$ cat src/rtl/validator_arbiter.sv
// validator_arbiter: per-requester holding buffers feeding a single issue port
// through a round-robin arbiter, with a programmable minimum idle gap between
// issues and a saturating issue counter.
//
// Ports:
//   clk, rst            clock (rising edge) and asynchronous active-low reset
//   i_req_valid         per-requester valid
//   i_req_data          per-requester transaction, requester p at [p*DATA_W +: DATA_W]
//   o_req_ready         per-requester ready (holding buffer empty)
//   i_enable            issue enable
//   i_min_gap           idle cycles forced after each issue (sampled at issue)
//   o_valid             single-cycle issue strobe
//   o_transaction       issued transaction (holds when idle)
//   o_grant_id          index of the issued requester (holds when idle)
//   o_issue_count       saturating count of issues
//   o_busy              any buffer full or gap still running
module validator_arbiter #(
    parameter int unsigned NUM_REQ = 4,
    parameter int unsigned DATA_W  = 128
) (
    input  logic                      clk,
    input  logic                      rst,
    input  logic [NUM_REQ-1:0]        i_req_valid,
    input  logic [NUM_REQ*DATA_W-1:0] i_req_data,
    output logic [NUM_REQ-1:0]        o_req_ready,
    input  logic                      i_enable,
    input  logic [3:0]                i_min_gap,
    output logic                      o_valid,
    output logic [DATA_W-1:0]         o_transaction,
    output logic [2:0]                o_grant_id,
    output logic [15:0]               o_issue_count,
    output logic                      o_busy
);

    localparam int unsigned IDX_W = $clog2(NUM_REQ);
    localparam logic [3:0]  NUM_REQ_4 = 4'(NUM_REQ);

    localparam logic [0:0] StReady = 1'b0;
    localparam logic [0:0] StGap   = 1'b1;

    logic [NUM_REQ-1:0] buf_full_q, buf_full_d;
    logic [DATA_W-1:0]  buf_data_q [NUM_REQ];
    logic [2:0]         last_grant_q;
    logic [3:0]         gap_cnt_q, gap_cnt_d;
    logic [0:0]         state_q, state_d;

    logic               valid_q;
    logic [DATA_W-1:0]  txn_q;
    logic [2:0]         grant_q;
    logic [15:0]        count_q;

    logic               issue;
    logic               found;
    logic [3:0]         sum;
    logic [IDX_W-1:0]   win_idx;
    logic [2:0]         winner;
    logic [NUM_REQ-1:0] accept;
    logic [NUM_REQ-1:0] clear;

    // Round-robin search starting just after the previous winner.
    always_comb begin
        found   = 1'b0;
        sum     = 4'd0;
        win_idx = '0;
        winner  = last_grant_q;
        for (int unsigned i = 1; i <= NUM_REQ; i++) begin
            sum = {1'b0, last_grant_q} + 4'(i);
            if (sum >= NUM_REQ_4) begin
                sum = sum - NUM_REQ_4;
            end
            if (!found && buf_full_q[sum[IDX_W-1:0]]) begin
                found   = 1'b1;
                win_idx = sum[IDX_W-1:0];
                winner  = sum[2:0];
            end
        end
    end

    assign issue = i_enable && (state_q == StReady) && (|buf_full_q);

    // A buffer being cleared this edge was full, so its ready is already low
    // and it cannot also accept on the same edge.
    assign accept = i_req_valid & ~buf_full_q;
    assign clear  = issue ? ({{(NUM_REQ-1){1'b0}}, 1'b1} << win_idx) : '0;

    assign buf_full_d = (buf_full_q | accept) & ~clear;

    always_comb begin
        state_d   = state_q;
        gap_cnt_d = gap_cnt_q;
        unique case (state_q)
            StReady: begin
                if (issue && (i_min_gap != 4'd0)) begin
                    gap_cnt_d = i_min_gap;
                    state_d   = StGap;
                end
            end
            StGap: begin
                gap_cnt_d = gap_cnt_q - 4'd1;
                if (gap_cnt_q == 4'd1) begin
                    state_d = StReady;
                end
            end
        endcase
    end

    always_ff @(posedge clk or negedge rst) begin
        if (!rst) begin
            buf_full_q <= '0;
            for (int p = 0; p < int'(NUM_REQ); p++) begin
                buf_data_q[p] <= '0;
            end
        end else begin
            buf_full_q <= buf_full_d;
            for (int p = 0; p < int'(NUM_REQ); p++) begin
                if (accept[p]) begin
                    buf_data_q[p] <= i_req_data[p*DATA_W +: DATA_W];
                end
            end
        end
    end

    always_ff @(posedge clk or negedge rst) begin
        if (!rst) begin
            state_q      <= StReady;
            gap_cnt_q    <= 4'd0;
            last_grant_q <= 3'(NUM_REQ - 1);
            valid_q      <= 1'b0;
            txn_q        <= '0;
            grant_q      <= 3'd0;
            count_q      <= 16'd0;
        end else begin
            state_q   <= state_d;
            gap_cnt_q <= gap_cnt_d;
            valid_q   <= issue;
            if (issue) begin
                txn_q        <= buf_data_q[win_idx];
                grant_q      <= winner;
                last_grant_q <= winner;
                if (count_q != 16'hFFFF) begin
                    count_q <= count_q + 16'd1;
                end
            end
        end
    end

    assign o_req_ready   = ~buf_full_q;
    assign o_valid       = valid_q;
    assign o_transaction = txn_q;
    assign o_grant_id    = grant_q;
    assign o_issue_count = count_q;
    assign o_busy        = (|buf_full_q) || (gap_cnt_q != 4'd0);

endmodule

$ cat config.mk
export PLATFORM = asap7
export DESIGN_NAME = validator_arbiter
export DESIGN_NICKNAME = d
export VERILOG_FILES = /design/src/rtl/validator_arbiter.sv
export SDC_FILE = /design/constraint.sdc
export NUM_CORES = 1
export LEC_CHECK = 0
export ABC_AREA = 1
export CORE_MARGIN = 2
export CORE_UTILIZATION = 35
export CORNER = TC
export CTS_CLUSTER_DIAMETER = 50
export CTS_CLUSTER_SIZE = 8
export DETAILED_ROUTE_END_ITERATION = 12
export DONT_BUFFER_PORTS = 1
export HOLD_SLACK_MARGIN = 15.0
export PLACE_DENSITY_LB_ADDON = 0.12
export SYNTH_ARGS = -nofsm -noshare
export SYNTH_HDL_FRONTEND = slang
export SYNTH_SLANG_ARGS = --single-unit
$ cat constraint.sdc
# times in ps, capacitances in fF
create_clock -name clk -period 740 [get_ports clk]
set_input_delay 111 -clock clk [delete_from_list [all_inputs] [get_ports clk]]
set_output_delay 111 -clock clk [all_outputs]
set_load 1 [all_outputs]
==> flow_metrics.env, run 1 <==
export IMPL_wl_per_cell_um=2.861
export IMPL_pwr_share_clk_pct=15.7
export IMPL_mostFrequentLayoutCells="BUFx2, NOR2x1, DFFASRHQNx1, TIEHIx1, INVx1"
export IMPL_internal_power_uw=4828
export IMPL_ctsHoldBuffers=951
export IMPL_diodes=0
export IMPL_status="finished, violations left"
export IMPL_period_needed_ps=703.2
export IMPL_clock_sinks=671
export IMPL_place_congestion=0.5614
export IMPL_globalRoute_totalOverflow=0
export IMPL_fin_setup_tns_ps=0
export IMPL_p_sw_uw=3739
export IMPL_ir_drop_mv=6.472
export IMPL_avgViaCountPerCell=6.911
export IMPL_max_cap_viol_count=0
export IMPL_dieHeight_um=43.27
export IMPL_power_density_nw_per_um2=12680
export IMPL_multi_input_area_um2=236.8
export IMPL_worst_setup_path_end_kind="flop"
export IMPL_drc_errors=0
export IMPL_synth_cell_types=29
export IMPL_ys_ff_latch=671
export IMPL_grtUsageTotal_pct=10.36
export IMPL_ant_nets=0
export IMPL_die_x_um=43.27
export IMPL_ff2ff_path_depth=13
export IMPL_core_um2=1524
export IMPL_timing_fmax_mhz=1422
export IMPL_clock_latency_ps=112
export IMPL_ios=676
export IMPL_netlist_area_um2=539.8
export IMPL_cts_tree="built"
export IMPL_grt_max_degree=163
export IMPL_clk_path_buf_depth=3
export IMPL_fillers=8073
export IMPL_cts_setup_buffers=0
export IMPL_wl_um=16510
export IMPL_hold_end="gap_cnt_q[2]"
export IMPL_synth_top_area_cell="DFFASRHQNx1"
export IMPL_clock_skew_ps=11.97
export IMPL_dp_slack_ps=74.42
export IMPL_seq_power_share_pct=27.0
export IMPL_worst_slew_pin_slew_ps=515.1
export IMPL_setup_viol=0
export IMPL_dp_final_hpwl_um=11170
export IMPL_rr_startpoint="last_grant_q[0]"
export IMPL_initial_core_util_pct=35.41
export IMPL_synthTopCellsByArea="DFFASRHQNx1, NOR2x1, AO21x1"
export IMPL_yosysWarnings=1
export IMPL_switching_share_pct=43.64
export IMPL_violations="max-slew violations"
export IMPL_area_delta_synth_final_pct=25.18
export IMPL_layout_drive_gt1_share_pct=24.84
export IMPL_leakagePower_uw=0.4380
export IMPL_layout_commonest_cell="BUFx2"
export IMPL_nNetsFinal=5927
export IMPL_clock_root_buffer="BUFx8"
export IMPL_dr_pass1_iters=4
export IMPL_hold_path_startpoint="i_min_gap[2]"
export IMPL_portBuffers=0
export IMPL_arrival_ps=800
export IMPL_timing_slew_headroom_pct=-60.97
export IMPL_fin_ws_ps=36.76
export IMPL_r2r_end="o_transaction[102]"
export IMPL_num_rows=144
export IMPL_critPathKind="reg2reg"
export IMPL_fin_crit_sh_pct=95.03
export IMPL_hold_path_depth=3
export IMPL_design_die_area_um2=1872
export IMPL_synth_top_cell_area_share_pct=47.12
export IMPL_rsz0062_at_grt="false"
export IMPL_vias=39880
export IMPL_setup_worst_path_start_class="flop"
export IMPL_h_tree_depth=3
export IMPL_cts_buffers=93
export IMPL_netlist_instances=3838
export IMPL_drtIter0Drc=818
export IMPL_slew_viol_final=116
export IMPL_power_frac_comb_pct=57.2
export IMPL_reg2reg_slack_ps=37
export IMPL_grt_pass1_vias=35910
export IMPL_hold_viol_final=0
export IMPL_hp_class="in2reg"
export IMPL_seq_area_frac_synth_pct=47.12
export IMPL_syn_area_per_cell_um2=0.1406
export IMPL_worst_path_max_fanout=49
export IMPL_seqCellArea_um2=254.4
export IMPL_required_ps=837
export IMPL_path_clk_slew_ps=11
export IMPL_grt_pass1_wl_um=23540
-- synth_stat cells (all sizes together) --
| cell | instances |
|---|---|
| NOR2 | 679 |
| DFFASRHQN | 671 |
| INV | 614 |
| AO21 | 536 |
| AOI21 | 388 |
| BUF | 279 |
| OAI21 | 208 |
| NAND3 | 195 |
| AND2 | 138 |
| NOR3 | 67 |
| NAND2 | 25 |
| XOR2 | 14 |
| AND3 | 7 |
| OA21 | 5 |
| AOI22 | 3 |
| OR3 | 3 |
| AND4 | 2 |
| AO221 | 1 |
| OR4 | 1 |
| TIEHI | 1 |
| XNOR2 | 1 |
-- area by class of cell --
class,instances,area share [%]
tie,671,4.344
multi-input combinational,2273,35.05
tap,361,1.558
inverter,614,4.007
clock buffer,97,4.374
timing repair buffer,1080,12.74
clock inverter,4,0.2848
sequential,671,37.65
-- critical path: stages (launching register included) --
cell and delay, ps:
DFFASRHQNx1 100, BUFx3 45, XNOR2x2 40, NOR2x1 20
NOR2x1 25, OAI21x1 21, OAI21x1 69, INVx8 44
BUFx10 51, BUFx24 70, OAI21x1 39, AOI21x1 21
NOR2x1 18, AOI21x1 11
-- sequential cells by signal, summed over array words and instances (netlist names) --
name           flops
o_transaction    128
state_q            1
o_grant_id         2
gap_cnt_q          4
buf_data_q       512
o_valid            1
o_issue_count     16
buf_full_q         4
last_grant_q       3
-- layer usage --
metal	routed length (um)	share of wire, %	vias to the layer above	GRT usage [%]
M1	-	-	14510	-
M2	6341	38	22550	23.43
M3	7400	45	2249	19.55
M4	1761	11	568	4.493
M5	1004	6.1	4	3.608
M6	2	0.012	0	0
M7	0	0	-	0
-- how the worst max path moves through the flow --
stage,from,slack [ps],to
final,last_grant_q[0],37,o_transaction[102]
after detailed placement,last_grant_q[0],74,o_transaction[100]
after floorplan,last_grant_q[0],329,buf_full_q[3]
after global placement,last_grant_q[0],99,o_transaction[86]
after CTS,last_grant_q[0],69,o_transaction[102]
after global routing,last_grant_q[0],17,o_transaction[103]
-- kinds of logic after synthesis --
family	synth area share, %
flops	47.12
compound gates	21.77
other cells	0.008104
xor+xnor	0.4457
simple gates	21.66
buf+inv	8.992
-- stage by stage --
| step | utilization [%] | total power [uW] | instance area [um^2] | cells | hold WS [ps] |
|---|---|---|---|---|---|
| floorplan | - | 6114 | 569.1 | 4508 | 62.47 |
| global placement | 37.18 | 6651 | 566.7 | 4649 | 66.27 |
| detailed placement | 37.18 | 6657 | 566.7 | 4649 | 66.37 |
| CTS | 43.80 | 8544 | 667.6 | 5701 | -5.523 |
| global route | 44.33 | 8936 | 675.7 | 5771 | 14.85 |
| finish | 44.33 | 8567 | 675.7 | 5771 | 25.03 |
-- power groups by stage --
stage / Combinational (uW) / Clock, uW / Sequential [uW]
finish: 4900 / 1350 / 2320
global route: 5170 / 1410 / 2350
CTS: 4860 / 1370 / 2320
detailed placement: 4330 / 0 / 2330
global placement: 4320 / 0 / 2330
floorplan: 3860 / 0 / 2260
Power figures use the tool's default switching activity.
==> run 2, diff against run 1 <==
- REMOVE_ABC_BUFFERS: not set -> 1
==> run 2 against run 1 <==
The flow still finishes with violations (max-slew violations). First-iteration DRC count decreased by 24%. Worst setup slack gained 61 ps. Clock skew shrank 0.13 ps. Largest power group unchanged. Largest cell class unchanged. Sequential power about the same. Sequential cell count stayed put. Die area did not move. Power is 0.67% lower.
==> flow_metrics.env, run 2 (synthesis gave the netlist of run 1 again) <==
export IMPL_max_cap_viol_count=0
export IMPL_layout_commonest_cell="BUFx2"
export IMPL_clock_sinks=671
export IMPL_wl_m2_um=6182
export IMPL_fillers=8175
export IMPL_core_um2=1524
export IMPL_wl_per_cell_um=2.766
export IMPL_slowest_stage="DFFASRHQNx1"
export IMPL_period_needed_ps=641.9
export IMPL_area_delta_synth_final_pct=25.27
export IMPL_status="finished, violations left"
export IMPL_dr_wl_m3_um=7215
export IMPL_reg2reg_slack_ps=98
export IMPL_die_x_um=43.27
export IMPL_timing_fmax_mhz=1558
export IMPL_arrival_ps=743
export IMPL_cp_common_cell="AOI21x1"
export IMPL_hold_viol_final=0
export IMPL_nNetsFinal=5954
export IMPL_cp_cell_sequence="BUFx3, NAND2x1, AOI21x1, NOR2x1, INVx1, OAI21x1, OAI21x1, BUFx6f, BUFx3, NAND3x1, AOI21x1, NOR2x1, AOI21x1"
export IMPL_cts_tree="built"
export IMPL_wl_um=16040
export IMPL_worst_setup_path_end_kind="flop"
export IMPL_cts_setup_buffers=0
export IMPL_hold_path_startpoint="i_req_data[144]"
export IMPL_dieHeight_um=43.27
export IMPL_dp_final_hpwl_um=10820
export IMPL_violations="max-slew violations"
export IMPL_grt_max_degree=170
export IMPL_critPathLaunch="last_grant_q[0]"
export IMPL_clk_path_buf_depth=3
export IMPL_p_total_uw=8509
export IMPL_h_tree_depth=3
export IMPL_dr_pass1_iters=4
export IMPL_leakagePower_uw=0.4370
export IMPL_cts_resized=0
export IMPL_worst_path_max_fanout=43
export IMPL_slowest_delay_ps=85
export IMPL_clock_latency_ps=114
export IMPL_critPathKind="reg2reg"
export IMPL_drc_errors=0
export IMPL_setup_worst_path_start_class="flop"
export IMPL_mostFrequentLayoutCells="BUFx2, NOR2x1, DFFASRHQNx1, TIEHIx1, INVx1"
export IMPL_slew_viol_final=28
export IMPL_rr_startpoint="last_grant_q[0]"
export IMPL_largest_reg_flops=512
export IMPL_regMostFlops="buf_data_q"
export IMPL_ff2ff_path_depth=13
export IMPL_ios=676
export IMPL_timing_slew_headroom_pct=-8.120
export IMPL_grtUsageTotal_pct=10.11
export IMPL_avgViaCountPerCell=6.852
export IMPL_portBuffers=0
export IMPL_hp_class="in2reg"
export IMPL_design_die_area_um2=1872
export IMPL_required_ps=842
export IMPL_grt_pass1_vias=36170
export IMPL_power_density_nw_per_um2=12580
export IMPL_place_congestion=0.5704
export IMPL_fin_crit_sh_pct=86.75
export IMPL_globalRoute_totalOverflow=0
export IMPL_drtIter0Drc=619
export IMPL_clock_skew_ps=11.83
export IMPL_grt_pass1_wl_um=23160
export IMPL_cts_buffers=93
export IMPL_clock_root_buffer="BUFx8"
export IMPL_vias=39730
export IMPL_ant_nets=0
export IMPL_m4_length_um=1663
export IMPL_cp_endpoint="o_transaction[32]"
export IMPL_setup_viol=0
export IMPL_rsz0062_at_grt="false"
export IMPL_fin_setup_tns_ps=0
export IMPL_num_rows=144
export IMPL_path_clk_slew_ps=11
export IMPL_initial_core_util_pct=35.41
export IMPL_r2r_end="o_transaction[32]"
export IMPL_layout_drive_gt1_share_pct=25.22
export IMPL_worst_slew_pin_slew_ps=346.0
export IMPL_ir_drop_mv=9.421
export IMPL_diodes=0
[run 2: cell count changes in the layout (fill, tap and decap cells not counted), sizes merged]
cell	before	now
BUF	1177	1202
INV	614	616
[run 2: final cells by class]
type | instances | area, um^2 | area share [%]
clock inverter | 6 | 2.041 | 0.3019
tie | 671 | 29.35 | 4.341
sequential | 671 | 254.4 | 37.62
clock buffer | 95 | 28.91 | 4.276
multi-input combinational | 2273 | 236.8 | 35.02
inverter | 614 | 27.08 | 4.004
tap | 361 | 10.53 | 1.557
timing repair buffer | 1107 | 87.09 | 12.88
[run 2: report_power, final]
part           internal, uW  total [uW]  switching, uW
combinational          2070        4880           2810
sequential             1900        2310            407
clock                   834        1330            491
[run 2: worst min-delay path by stage]
stage                     depth (start not counted)              end
after floorplan                                   1     gap_cnt_q[3]
after global placement                            1     gap_cnt_q[3]
after detailed placement                          1     gap_cnt_q[3]
after CTS                                         1   buf_data_q[72]
after global routing                              2  buf_data_q[284]
final                                             2  buf_data_q[272]
[run 2: per-layer routing]
layer	up-vias	share of wire (%)	global-route usage (%)
M1	14560	-	-
M2	22400	39	22.64
M3	2181	45	19.12
M4	564	10	4.461
M5	13	6.0	3.631
M6	0	0.094	0
M7	-	0	0
[run 2: timing repair]
action	in CTS	in global routing
hold endpoints to repair	574	40
hold buffers	956	61
endpoints found under the setup margin	0	0
[run 2: critical path, delay by kind of cell (launching register included)]
kind / cells / cell delay, ps
AOI/OAI and AO/OA: 5 / 107
and+or+nand+nor: 4 / 139
buffers and inverters: 4 / 200
DFF: 1 / 85
[run 2: through the flow]
| step | hold WS [ps] | instance area, um^2 | setup WS [ps] | std cells | utilization (%) |
|---|---|---|---|---|---|
| floorplan | 62.47 | 547.4 | -2586 | 4229 | - |
| global placement | 66.81 | 569.3 | 140.8 | 4676 | 37.35 |
| detailed placement | 67.23 | 569.3 | 138.9 | 4676 | 37.35 |
| CTS | -5.590 | 670.0 | 134.2 | 5733 | 43.95 |
| global route | 14.67 | 676.2 | 80.84 | 5798 | 44.36 |
| finish | 26.41 | 676.2 | 98.07 | 5798 | 44.36 |
